==> config.mk <==
export PLATFORM = asap7
export DESIGN_NAME = jtag_tap_ir_ctrl_flat
export DESIGN_NICKNAME = d
export VERILOG_FILES = /design/src/rtl/jtag_tap_ir_ctrl_if.sv /design/src/rtl/jtag_tap_ir_ctrl.sv /design/src/flat_wrapper.sv
export SDC_FILE = /design/constraint.sdc
export NUM_CORES = 1
export LEC_CHECK = 0
export ABC_CLOCK_PERIOD_IN_PS = 404
export BUFFER_PORTS_ARGS = -buffer_cell BUFx4_ASAP7_75t_R
export CORE_UTILIZATION = 40
export CORNER = BC
export CTS_BUF_LIST = BUFx4_ASAP7_75t_R BUFx8_ASAP7_75t_R BUFx16f_ASAP7_75t_R
export DETAILED_ROUTE_END_ITERATION = 8
export GPL_TIMING_DRIVEN = 0
export PLACE_DENSITY_LB_ADDON = 0.08
export SYNTH_ARGS = -nofsm -noshare
export SYNTH_HDL_FRONTEND = slang
export SYNTH_SLANG_ARGS = --single-unit
==> constraint.sdc <==
# times in ps, capacitances in fF
create_clock -name tck -period 404 [get_ports tck]
set_input_delay 40.4 -clock tck [delete_from_list [all_inputs] [get_ports tck]]
set_output_delay 40.4 -clock tck [all_outputs]
set_load 2 [all_outputs]
==> src/rtl/jtag_tap_ir_ctrl_if.sv <==
// rtl/jtag_tap_ir_ctrl_if.sv - JTAG serial pin bundle (tms/tdi in, tdo/tdo_en out)
interface jtag_tap_ir_ctrl_if;
    logic tms;
    logic tdi;
    logic tdo;
    logic tdo_en;

    // master drives the pins (probe side), slave is the TAP
    modport master (output tms, output tdi, input tdo, input tdo_en);
    modport slave  (input tms, input tdi, output tdo, output tdo_en);
endinterface

==> src/rtl/jtag_tap_ir_ctrl.sv <==
// rtl/jtag_tap_ir_ctrl.sv - 1149.1 TAP FSM, IR, BYPASS and TDO mux; IDCODE register under JTAG_IDCODE_EN
module jtag_tap_ir_ctrl #(
    parameter int              IR_W       = 4,
    parameter logic [IR_W-1:0] BYPASS_OPC = {IR_W{1'b1}},
    parameter logic [IR_W-1:0] IDCODE_OPC = 1,
    parameter logic [31:0]     IDCODE_VAL = 32'h1000_0001
) (
    input  logic                 tck,
    input  logic                 trst,
    jtag_tap_ir_ctrl_if.slave    jtag,
    input  logic                 dr_tdo,
    output logic [IR_W-1:0]      ir_out,
    output logic                 ext_dr_sel,
    output logic                 capture_dr,
    output logic                 shift_dr,
    output logic                 update_dr,
    output logic                 tlr,
    output logic                 rti
);

    localparam logic [3:0] S_TLR    = 4'h0;
    localparam logic [3:0] S_RTI    = 4'h1;
    localparam logic [3:0] S_SELDR  = 4'h2;
    localparam logic [3:0] S_CAPDR  = 4'h3;
    localparam logic [3:0] S_SHDR   = 4'h4;
    localparam logic [3:0] S_EX1DR  = 4'h5;
    localparam logic [3:0] S_PAUDR  = 4'h6;
    localparam logic [3:0] S_EX2DR  = 4'h7;
    localparam logic [3:0] S_UPDDR  = 4'h8;
    localparam logic [3:0] S_SELIR  = 4'h9;
    localparam logic [3:0] S_CAPIR  = 4'hA;
    localparam logic [3:0] S_SHIR   = 4'hB;
    localparam logic [3:0] S_EX1IR  = 4'hC;
    localparam logic [3:0] S_PAUIR  = 4'hD;
    localparam logic [3:0] S_EX2IR  = 4'hE;
    localparam logic [3:0] S_UPDIR  = 4'hF;

`ifdef JTAG_IDCODE_EN
    localparam logic [IR_W-1:0] IR_RST = IDCODE_OPC;
`else
    localparam logic [IR_W-1:0] IR_RST = BYPASS_OPC;
`endif

    // Elaboration-time parameter sanity
    if (IR_W < 2) begin : g_bad_irw
        $error("IR_W must be at least 2");
    end
    if (IDCODE_VAL[0] != 1'b1) begin : g_bad_idcode
        $error("IDCODE_VAL bit 0 must be 1");
    end
    if (IDCODE_OPC == BYPASS_OPC) begin : g_bad_opc
        $error("IDCODE_OPC must differ from BYPASS_OPC");
    end

    logic [3:0]      state;
    logic [3:0]      nxt;
    logic [IR_W-1:0] ir_sr;
    logic            bypass;
    logic            dr_serial;

    // Standard 1149.1 TMS-driven next-state function
    always_comb begin
        nxt = state;
        case (state)
            S_TLR:   nxt = jtag.tms ? S_TLR   : S_RTI;
            S_RTI:   nxt = jtag.tms ? S_SELDR : S_RTI;
            S_SELDR: nxt = jtag.tms ? S_SELIR : S_CAPDR;
            S_CAPDR: nxt = jtag.tms ? S_EX1DR : S_SHDR;
            S_SHDR:  nxt = jtag.tms ? S_EX1DR : S_SHDR;
            S_EX1DR: nxt = jtag.tms ? S_UPDDR : S_PAUDR;
            S_PAUDR: nxt = jtag.tms ? S_EX2DR : S_PAUDR;
            S_EX2DR: nxt = jtag.tms ? S_UPDDR : S_SHDR;
            S_UPDDR: nxt = jtag.tms ? S_SELDR : S_RTI;
            S_SELIR: nxt = jtag.tms ? S_TLR   : S_CAPIR;
            S_CAPIR: nxt = jtag.tms ? S_EX1IR : S_SHIR;
            S_SHIR:  nxt = jtag.tms ? S_EX1IR : S_SHIR;
            S_EX1IR: nxt = jtag.tms ? S_UPDIR : S_PAUIR;
            S_PAUIR: nxt = jtag.tms ? S_EX2IR : S_PAUIR;
            S_EX2IR: nxt = jtag.tms ? S_UPDIR : S_SHIR;
            S_UPDIR: nxt = jtag.tms ? S_SELDR : S_RTI;
            default: nxt = S_TLR;
        endcase
    end

    // State register
    always_ff @(posedge tck or posedge trst) begin
        if (trst) state <= S_TLR;
        else      state <= nxt;
    end

    // Decodes registered from the next state so they are glitch-free for the whole state
    always_ff @(posedge tck or posedge trst) begin
        if (trst) begin
            tlr        <= 1'b1;
            rti        <= 1'b0;
            capture_dr <= 1'b0;
            shift_dr   <= 1'b0;
            update_dr  <= 1'b0;
        end else begin
            tlr        <= (nxt == S_TLR);
            rti        <= (nxt == S_RTI);
            capture_dr <= (nxt == S_CAPDR) && ext_dr_sel;
            shift_dr   <= (nxt == S_SHDR)  && ext_dr_sel;
            update_dr  <= (nxt == S_UPDDR) && ext_dr_sel;
        end
    end

    // IR shift register: capture 01 pattern, shift LSB out first
    always_ff @(posedge tck or posedge trst) begin
        if (trst)                  ir_sr <= '0;
        else if (state == S_CAPIR) ir_sr <= {{(IR_W-2){1'b0}}, 2'b01};
        else if (state == S_SHIR)  ir_sr <= {jtag.tdi, ir_sr[IR_W-1:1]};
    end

    // Active instruction: committed on the falling edge in Update-IR, reloaded in TLR
    always_ff @(negedge tck or posedge trst) begin
        if (trst)                  ir_out <= IR_RST;
        else if (state == S_UPDIR) ir_out <= ir_sr;
        else if (state == S_TLR)   ir_out <= IR_RST;
    end

    // Single-bit bypass register
    always_ff @(posedge tck or posedge trst) begin
        if (trst)                  bypass <= 1'b0;
        else if (state == S_CAPDR) bypass <= 1'b0;
        else if (state == S_SHDR)  bypass <= jtag.tdi;
    end

`ifdef JTAG_IDCODE_EN
    logic [31:0] idcode_sr;

    // IDCODE register, loaded only when IDCODE is the active instruction
    always_ff @(posedge tck or posedge trst) begin
        if (trst) idcode_sr <= '0;
        else if (ir_out == IDCODE_OPC) begin
            if (state == S_CAPDR)     idcode_sr <= IDCODE_VAL;
            else if (state == S_SHDR) idcode_sr <= {jtag.tdi, idcode_sr[31:1]};
        end
    end

    assign ext_dr_sel = (ir_out != BYPASS_OPC) && (ir_out != IDCODE_OPC);
    assign dr_serial  = ext_dr_sel ? dr_tdo :
                        (ir_out == IDCODE_OPC) ? idcode_sr[0] : bypass;
`else
    assign ext_dr_sel = (ir_out != BYPASS_OPC);
    assign dr_serial  = ext_dr_sel ? dr_tdo : bypass;
`endif

    // TDO launched on the falling edge; holds its value outside shift states
    always_ff @(negedge tck or posedge trst) begin
        if (trst) begin
            jtag.tdo    <= 1'b0;
            jtag.tdo_en <= 1'b0;
        end else if (state == S_SHIR) begin
            jtag.tdo    <= ir_sr[0];
            jtag.tdo_en <= 1'b1;
        end else if (state == S_SHDR) begin
            jtag.tdo    <= dr_serial;
            jtag.tdo_en <= 1'b1;
        end else begin
            jtag.tdo_en <= 1'b0;
        end
    end

endmodule

==> src/flat_wrapper.sv <==
// flat-port wrapper written by rule: the top's interface ports become plain ports
module jtag_tap_ir_ctrl_flat 
#(
    parameter int              IR_W       = 4,
    parameter logic [IR_W-1:0] BYPASS_OPC = {IR_W{1'b1}},
    parameter logic [IR_W-1:0] IDCODE_OPC = 1,
    parameter logic [31:0]     IDCODE_VAL = 32'h1000_0001
)
  (tck, trst, dr_tdo, ir_out, ext_dr_sel, capture_dr, shift_dr, update_dr, tlr, rti, jtag_tms, jtag_tdi, jtag_tdo, jtag_tdo_en);
  jtag_tap_ir_ctrl_if jtag_i ();
  input  logic tck;
  input  logic trst;
  input  logic dr_tdo;
  output logic [IR_W-1:0] ir_out;
  output logic ext_dr_sel;
  output logic capture_dr;
  output logic shift_dr;
  output logic update_dr;
  output logic tlr;
  output logic rti;
  input wire logic [$bits(jtag_i.tms)-1:0] jtag_tms;
  input wire logic [$bits(jtag_i.tdi)-1:0] jtag_tdi;
  output wire logic [$bits(jtag_i.tdo)-1:0] jtag_tdo;
  output wire logic [$bits(jtag_i.tdo_en)-1:0] jtag_tdo_en;
  assign jtag_i.tms = jtag_tms;
  assign jtag_i.tdi = jtag_tdi;
  assign jtag_tdo = jtag_i.tdo;
  assign jtag_tdo_en = jtag_i.tdo_en;
  jtag_tap_ir_ctrl #(.IR_W(IR_W), .BYPASS_OPC(BYPASS_OPC), .IDCODE_OPC(IDCODE_OPC), .IDCODE_VAL(IDCODE_VAL)) u_core (.tck(tck), .trst(trst), .jtag(jtag_i), .dr_tdo(dr_tdo), .ir_out(ir_out), .ext_dr_sel(ext_dr_sel), .capture_dr(capture_dr), .shift_dr(shift_dr), .update_dr(update_dr), .tlr(tlr), .rti(rti));
endmodule
==> run metrics, run 1 <==
outcome=completed; Max VDD drop=around 4300 uV; via/cell ratio=roughly 5.8; die area=70.8 sq um; WL final=a little over 300 um; Worst EP required=~360 ps; # Post-CTS Setup Buffers=0; Fin Setup TNS=0 ps; Die Ht=approximately 8.4 um; vias in the first global route=~1200; Hold EP=u_core.ir_sr[3]$_DFFE_PP0P_; CP bufs+invs=1; number of vias in the routed layout=approximately 1200; worst r2r src=u_core.state[2]$_DFF_PP0_; R2R Setup Slk=~45 ps; hold_ws=about 27 ps; clock skew=approximately 11 ps; core region area=a little under 40 sq um; I/O pins=17; Seq/Total Area, Yosys=46.1%; DR WL/cell=1.50 um; Tot GR Track Use=between 5 and 6%; DP HPWL=~230 um; FF-to-FF End=u_core.jtag.tdo$_DFFE_NP0P_; CP cell instances=OR4x1, BUFx4; CP max FO=4; Mapped Area=around 16 sq um; cts bufs inserted=3; Placer Congestion=roughly 0.48; endpoints failing setup=0; Initial DRT Pass Iterations=2; worst-margin pin slew=about 130 ps; Initial Util=between 40% and 50%; PD cells=19000 nW/um^2; fin. max-slew vios=0; area grow syn2layout=26.3%; Congestion Overflow GR=0; first-pass GRT wire length=between 500 and 600 um; Worst Setup Path Type=flop to output port; total power=between 0.0003 and 0.0004 W; Placed Cells=200; Slowest-stage cell, CP=DFFASRHQNx1; Max clock buf depth=2; min-delay src=jtag_tdi; Rows=23; layout cell share with drive strength beyond 1=between 30% and 40%; hold_buf cts=0; Reg clk slew, reported paths=19 ps; CP Capture Type=output port; reg2reg path depth=4; headroom to the max-slew limit=between 50% and 60%; Die X=approximately 8.4 um; Crit path max-delay family=flip-flops; post-cts resize count=0; register bit total from synthesis=20; number of H-tree levels=1; layout net count=between 150 and 200; Antenna diodes=0; static leakage=~10 nW; type of origin of the critical path=flop; unrepaired setup endpoints after global routing=no; max_cap viols=0; final cell count without fillers=roughly 210; TritonCTS clock tree=done; final hold vios=0; largest net degree at the start of global routing=21; most frequent cells in the layout=27 x INVx1, 20 x DFFASRHQNx1, 20 x TIEHIx1; most common cell after layout, fill and taps aside=INVx1; Gate Count Post-Synth=approximately 120; Root Buffer=BUFx4; Clk Latency, worst-skew pair=~49 ps; PortBufs=16; fillers=221; Final Util=a little over half; mean area per synthesized cell=about 0.14 sq um; synth unique cells=27; TritonCTS Sinks=20; slowest stage delay, CP=around 42 ps; Yosys Warn Count=1; HP Class=primary input to flop; DRC Markers=0; remaining antenna violation count after routing=0; Hold Path Depth=3; crit path DAT=approximately 360 ps; DRT iter0 DRCs=8
-- per-stage QoR --
step | instance area, sq um | setup slack, ps
4_1_cts | 20.9 | 2.97
5_1_grt | 20.8 | 3.24
3_5_place_dp | 20.3 | 42.4
2_1_floorplan | 17.3 | 49.9
3_3_place_gp | 20.3 | 42.0
6_report | 20.8 | 7.66
-- worst register-to-register path: cells and delay by family (launching register included) --
family	cells	stage delay [ps]
flip-flops	1	64
AND/OR/NAND/NOR	2	57
AO/OA/AOI/OAI	1	27
buffers and inverters	1	12
-- layer usage --
layer | part of all wire [%] | up-vias | track usage [%] | wire [um]
M1 | - | 469 | - | -
M2 | 38 | 662 | 13.8 | 119
M3 | 48 | 55 | 11.5 | 149
M4 | 10 | 10 | 1.86 | 32
M5 | 2.9 | 0 | 1.95 | 9
M6 | 0 | 0 | 0 | 0
M7 | 0 | - | 0 | 0
-- cell families (layout without fill, tap and decap cells) --
kind of cell	count (synthesis)	count (layout)	share of synthesized area [%]
AOI/OAI and AO/OA	34	34	23.8
buffers and inverters	31	55	10.6
and+or+nand+nor	30	30	16.3
DFF	20	20	46.1
xor gates and xnor gates	3	3	2.92
other	1	20	0.266
-- final cells by class --
class | count | area (sq um) | area share [%]
Buffer | 7 | 0.627 | 3.02
Clock buffer | 3 | 0.306 | 1.47
Clock inverter | 7 | 0.335 | 1.61
Inverter | 22 | 1.01 | 4.84
Multi-Input combinational cell | 67 | 7.09 | 34.1
Sequential cell | 20 | 7.58 | 36.5
Tap cell | 46 | 1.34 | 6.45
Tie cell | 20 | 0.875 | 4.21
Timing Repair Buffer | 16 | 1.63 | 7.85
-- worst max-delay path by stage --
stage	end	start	cells after the start	slack (ps)
2_1_floorplan	u_core.jtag.tdo$_DFFE_NP0P_	u_core.state[2]$_DFF_PP0_	4	50
3_3_place_gp	u_core.jtag.tdo$_DFFE_NP0P_	u_core.state[2]$_DFF_PP0_	4	42
3_5_place_dp	u_core.jtag.tdo$_DFFE_NP0P_	u_core.state[2]$_DFF_PP0_	4	42
4_1_cts	ext_dr_sel	u_core.ir_out[0]$_DFFE_NP1P_	3	3
5_1_grt	ext_dr_sel	u_core.ir_out[0]$_DFFE_NP1P_	2	3
6_report	ext_dr_sel	u_core.ir_out[3]$_DFFE_NP1P_	2	8
-- report_power, final --
part           switching (W)  internal, W  leakage [nW]  total (W)
Combinational       0.000110     0.000113          7.51   0.000223
Sequential         0.0000193    0.0000991          2.25   0.000118
Clock              0.0000316    0.0000225         0.375  0.0000541
Total               0.000161     0.000235          10.1   0.000396
-- state kept, by name (all words and copies together), names as in the netlist --
register and cells:
u_core.jtag.tdo_en 1, u_core.capture_dr 1, u_core.jtag.tdo 1, u_core.ir_out 4, u_core.state 4, u_core.bypass 1
u_core.ir_sr 4, u_core.rti 1, u_core.shift_dr 1, u_core.tlr 1, u_core.update_dr 1
-- synth_stat cells --
| library cell | number | area, sq um |
|---|---|---|
| AND2x2 | 2 | 0.175 |
| AND3x1 | 6 | 0.525 |
| AND4x1 | 2 | 0.204 |
| AO21x1 | 7 | 0.612 |
| AO221x1 | 4 | 0.583 |
| AO22x1 | 2 | 0.262 |
| AO32x1 | 1 | 0.117 |
| AO33x2 | 2 | 0.292 |
| AOI22x1 | 1 | 0.146 |
| BUFx2 | 4 | 0.292 |
| BUFx3 | 3 | 0.262 |
| BUFx6f | 1 | 0.146 |
| DFFASRHQNx1 | 20 | 7.58 |
| INVx1 | 22 | 0.962 |
| INVx4 | 1 | 0.0875 |
| NAND2x1 | 4 | 0.350 |
| NOR2x1 | 7 | 0.612 |
| OA211x2 | 3 | 0.350 |
| OA21x2 | 9 | 0.919 |
| OA222x2 | 1 | 0.175 |
| OAI21x1 | 4 | 0.467 |
| OR3x1 | 7 | 0.612 |
| OR3x2 | 1 | 0.102 |
| OR4x1 | 1 | 0.102 |
| TIEHIx1 | 1 | 0.0437 |
| XNOR2x2 | 2 | 0.321 |
| XOR2x2 | 1 | 0.160 |
No activity file was read; power rests on OpenSTA's default activity.
==> run 2, diff against run 1 <==
--- a/config.mk
+++ b/config.mk
@@ -8,5 +8,5 @@
 export ABC_CLOCK_PERIOD_IN_PS = 404
 export BUFFER_PORTS_ARGS = -buffer_cell BUFx4_ASAP7_75t_R
-export CORE_UTILIZATION = 40
+export CORE_UTILIZATION = 35
 export CORNER = BC
 export CTS_BUF_LIST = BUFx4_ASAP7_75t_R BUFx8_ASAP7_75t_R BUFx16f_ASAP7_75t_R
==> constraint.sdc (replaced) <==
# times in ps, capacitances in fF
create_clock -name tck -period 404 [get_ports tck]
set_input_delay 20.2 -clock tck [delete_from_list [all_inputs] [get_ports tck]]
set_output_delay 20.2 -clock tck [all_outputs]
set_load 2 [all_outputs]
==> run metrics, run 2 (same netlist as run 1, synthesis figures left out) <==
outcome=completed; final hold vios=0 (unchanged); Die Ht=8.86 um (+5.3%); unrepaired setup endpoints after global routing=no; Antenna diodes=0 (unchanged); Worst EP required=384 ps (+20 ps); Clk Latency, worst-skew pair=48 ps (about the same); endpoints failing setup=0 (unchanged); most common cell after layout, fill and taps aside=INVx1; HP Class=primary input to flop; remaining antenna violation count after routing=0 (unchanged); Rows=25 (+8.7%); Max VDD drop=3030 uV (-30%); first-pass GRT wire length=510 um (-4.0%); DRT iter0 DRCs=37 (+29); headroom to the max-slew limit=57.4% (-0.93 points); DP HPWL=240 um (+2.0%); largest net degree at the start of global routing=21 (unchanged); number of H-tree levels=1 (unchanged); Initial Util=35.8% (-5.8 points); Max clock buf depth=2 (unchanged); Fin Setup TNS=0 ps (unchanged); die area=78.4 sq um (+11%); Reg clk slew, reported paths=17 ps (-2 ps); Die X=8.86 um (+5.3%); post-cts resize count=0 (unchanged); Initial DRT Pass Iterations=3 (+1); crit path DAT=358 ps (+2 ps); number of vias in the routed layout=1219 (+1.9%); core region area=45.9 sq um (+16%); min-delay src=jtag_tdi; hold_buf cts=0 (unchanged); # Post-CTS Setup Buffers=0 (unchanged); hold_ws=7.78 ps (-18.9 ps); type of origin of the critical path=flop; Setup crit start=u_core.ir_out[0]$_DFFE_NP1P_; largest registers=u_core.ir_out (4), u_core.ir_sr (4), u_core.state (4); Placer Congestion=0.480 (+0.92%); Congestion Overflow GR=0 (unchanged); vias in the first global route=1102 (-4.7%); PortBufs=16 (unchanged); most frequent cells in the layout=28 x INVx1, 20 x DFFASRHQNx1, 20 x TIEHIx1; PD cells=18900 nW/um^2 (-0.77%); DRC Markers=0 (unchanged); clock skew=9.97 ps (-1.04 ps); fillers=265 (+20%); static leakage=10.2 nW (+0.25%); worst r2r src=u_core.state[2]$_DFF_PP0_; CP Capture Type=output port; Root Buffer=BUFx4; worst-margin pin slew=136 ps (+2.96 ps); Worst Setup Path Type=flop to output port; TritonCTS clock tree=done; DR WL/cell=1.48 um (-1.1%); Tot GR Track Use=5.18% (-0.77 points); I/O pins=17 (unchanged); TritonCTS Sinks=20 (unchanged); max_cap viols=0 (unchanged); via/cell ratio=5.72 (-0.47%); layout net count=169 (+0.60%); area grow syn2layout=27.3%; fin. max-slew vios=0 (unchanged); cts bufs inserted=3 (unchanged); CP max FO=4 (unchanged); layout cell share with drive strength beyond 1=30.1% (-0.19 points); WL final=315 um (+1.3%)
run 2: cell types whose count changed in the layout (fill, tap and decap cells not counted):
cell and change:
INVx1 +1, BUFx2 +1, INVx3 -1
run 2: final cells by class:
| type | count | area, sq um | area share, % |
|---|---|---|---|
| inverter | 22 | 1.01 | 4.80 |
| timing repair buffer | 16 | 1.63 | 7.79 |
| clock inverter | 7 | 0.306 | 1.46 |
| buffer | 8 | 0.700 | 3.34 |
| clock buffer | 3 | 0.306 | 1.46 |
| tap | 50 | 1.46 | 6.96 |
| tie | 20 | 0.875 | 4.18 |
| multi-input combinational | 67 | 7.09 | 33.8 |
| sequential | 20 | 7.58 | 36.2 |
run 2: worst paths after layout:
path / to / slack [ps] / cells after the start
max: ext_dr_sel / 25 / 3
min: u_core.ir_sr[3]$_DFFE_PP0P_ / 8 / 3
max reg2reg: u_core.jtag.tdo$_DFFE_NP0P_ / 45 / 4
min reg2reg: u_core.ir_sr[1]$_DFFE_PP0P_ / 38 / 1
max in group asynchronous: u_core.ir_out[2]$_DFFE_NP1P_ / 137 / 2
min in group asynchronous: u_core.update_dr$_DFF_PP0_ / 17 / 2
run 2: report_power, final:
group           total, W  internal, W  switching (W)
logic           0.000226     0.000115       0.000111
clock network  0.0000512    0.0000217      0.0000295
registers       0.000118    0.0000991      0.0000193
run 2: stage by stage:
step | std cells | area [sq um] | setup slack (ps) | util [%] | total power (W)
floorplan | 138 | 17.3 | 49.9 | - | 0.000310
global placement | 204 | 20.4 | 41.4 | 44.4 | 0.000351
detailed placement | 204 | 20.4 | 40.8 | 44.4 | 0.000351
CTS | 213 | 21.0 | 24.1 | 45.6 | 0.000397
global route | 213 | 21.0 | 19.2 | 45.6 | 0.000411
finish | 213 | 21.0 | 25.5 | 45.6 | 0.000396
run 2: critical path, cell delays in order (launching register included):
cell and delay (ps):
DFFASRHQNx1 43, OR4x1 27, BUFx2 18, BUFx4 21
run 2: per-layer routing:
metal	track usage [%]	routed length [um]	vias up
M3	9.47	147	52
M5	1.83	9	0
M2	12.4	136	684
M7	0	0	-
M6	0	0	0
M1	-	-	471
M4	1.69	22	12
==> run 3, diff against run 2 <==
CELL_PAD_IN_SITES_DETAIL_PLACEMENT = 1   (was default)
CELL_PAD_IN_SITES_GLOBAL_PLACEMENT = 1   (was default)
CORE_UTILIZATION = 49   (was 35)
==> run metrics, run 3 (same netlist as run 1, synthesis figures left out) <==
area grow syn2layout=26.0%; number of vias in the routed layout=1247 (+2.3%); Tot GR Track Use=7.24% (+2.1 points); CP Capture Type=output port; Max clock buf depth=2 (unchanged); Antenna diodes=0 (unchanged); final cell count without fillers=205 (-3.8%); via/cell ratio=6.08 (+6.3%); DR WL/cell=1.60 um (+8.2%); fin. max-slew vios=0 (unchanged); Die Ht=7.80 um (-12%); PD cells=19200 nW/um^2 (+1.8%); DP HPWL=252 um (+5.3%); headroom to the max-slew limit=58.2% (+0.82 points); WL final=328 um (+4.1%); Rows=21 (-16%); Initial Util=50.7% (+15 points); Worst EP required=384 ps (about the same); PortBufs=16 (unchanged); core region area=32.5 sq um (-29%); post-cts resize count=0 (unchanged); first-pass GRT wire length=564 um (+11%); most frequent cells in the layout=27 x INVx1, 20 x DFFASRHQNx1, 20 x TIEHIx1; largest net degree at the start of global routing=21 (unchanged); endpoints failing setup=0 (unchanged); most common cell after layout, fill and taps aside=INVx1; remaining antenna violation count after routing=0 (unchanged); final hold vios=0 (unchanged); CP max FO=4 (unchanged); layout cell share with drive strength beyond 1=30.7% (+0.61 points); Reg clk slew, reported paths=18 ps (about the same); Design Area, Final=20.7 sq um (-0.97%); TritonCTS Sinks=20 (unchanged); fillers=268 (+1.1%); type of origin of the critical path=flop; unrepaired setup endpoints after global routing=no; number of H-tree levels=1 (unchanged); worst-margin pin slew=134 ps (-2.64 ps); Area after DPL=20.1 sq um (-1.1%); layout net count=169 (unchanged); Congestion Overflow GR=0 (unchanged); TritonCTS clock tree=done; Placed Cells=196 (-3.9%); Fin Setup TNS=0 ps (unchanged); I/O pins=17 (unchanged); vias in the first global route=1237 (+12%); static leakage=10.2 nW (+0.32%); DRC Markers=0 (unchanged); max_cap viols=0 (unchanged); die area=60.8 sq um (-23%); DRT iter0 DRCs=48 (+30%); HP Class=primary input to flop; largest registers=u_core.ir_out (4), u_core.ir_sr (4), u_core.state (4); Die X=7.80 um (-12%); Clk Latency, worst-skew pair=49 ps (about the same); R2R Setup Slk=45 ps (about the same); Root Buffer=BUFx4; Initial DRT Pass Iterations=2 (-1); Max VDD drop=9790 uV (+220%); clock skew=11.2 ps (+1.27 ps); outcome=completed; cts bufs inserted=3 (unchanged); Worst Setup Path Type=flop to output port; Placer Congestion=0.458 (-4.5%); crit path DAT=359 ps (about the same); hold_buf cts=0 (unchanged); # Post-CTS Setup Buffers=0 (unchanged)
## run 3: changes by cell type in the layout (fill, tap and decap cells not counted)
cell	change
INVx3	+1
INVx1	-1
## run 3: metrics by stage
stage	hold slack (ps)	setup slack [ps]	util, %	total power [W]
finish	6.08	25.3	63.9	0.000399
global route	5.18	21.0	63.9	0.000414
CTS	5.96	24.7	63.9	0.000400
detailed placement	38.9	42.0	62.1	0.000351
global placement	38.0	42.3	62.1	0.000348
floorplan	30.8	49.9	-	0.000310
## run 3: worst max-delay path: stages, from the launching register on
cell,delay (ps)
DFFASRHQNx1,41
OR4x1,27
BUFx2,18
BUFx4,21
## run 3: power by group
| part | total (W) | internal (W) | leakage (nW) | switching (W) |
|---|---|---|---|---|
| clock network | 0.0000537 | 0.0000225 | 0.375 | 0.0000313 |
| logic | 0.000227 | 0.000115 | 7.57 | 0.000112 |
| registers | 0.000118 | 0.0000991 | 2.25 | 0.0000194 |
| total | 0.000399 | 0.000237 | 10.2 | 0.000162 |
## run 3: area by class of cell
class | instances | area (sq um) | share of cell area (%)
Tie cell | 20 | 0.875 | 4.22
Clock buffer | 3 | 0.306 | 1.48
Sequential cell | 20 | 7.58 | 36.5
Buffer | 8 | 0.700 | 3.37
Tap cell | 42 | 1.22 | 5.90
Timing Repair Buffer | 16 | 1.63 | 7.87
Clock inverter | 7 | 0.335 | 1.62
Multi-Input combinational cell | 67 | 7.09 | 34.2
Inverter | 22 | 1.01 | 4.85
## run 3: final timing paths
kind / from / end / cells after the start
max: u_core.ir_out[1]$_DFFE_NP1P_ / ext_dr_sel / 3
min: jtag_tdi / u_core.ir_sr[3]$_DFFE_PP0P_ / 3
max reg2reg: u_core.state[2]$_DFF_PP0_ / u_core.jtag.tdo$_DFFE_NP0P_ / 4
min reg2reg: u_core.ir_sr[1]$_DFFE_PP0P_ / u_core.ir_sr[1]$_DFFE_PP0P_ / 1
max in group asynchronous: trst / u_core.ir_out[2]$_DFFE_NP1P_ / 2
min in group asynchronous: trst / u_core.update_dr$_DFF_PP0_ / 2
## run 3: metal layers
metal  wire length, um  global-route usage [%]
M5                  10                    1.96
M6                   0                       0
M2                 123                    15.7
M7                   0                       0
M4                  28                    2.38
M3                 166                    15.3
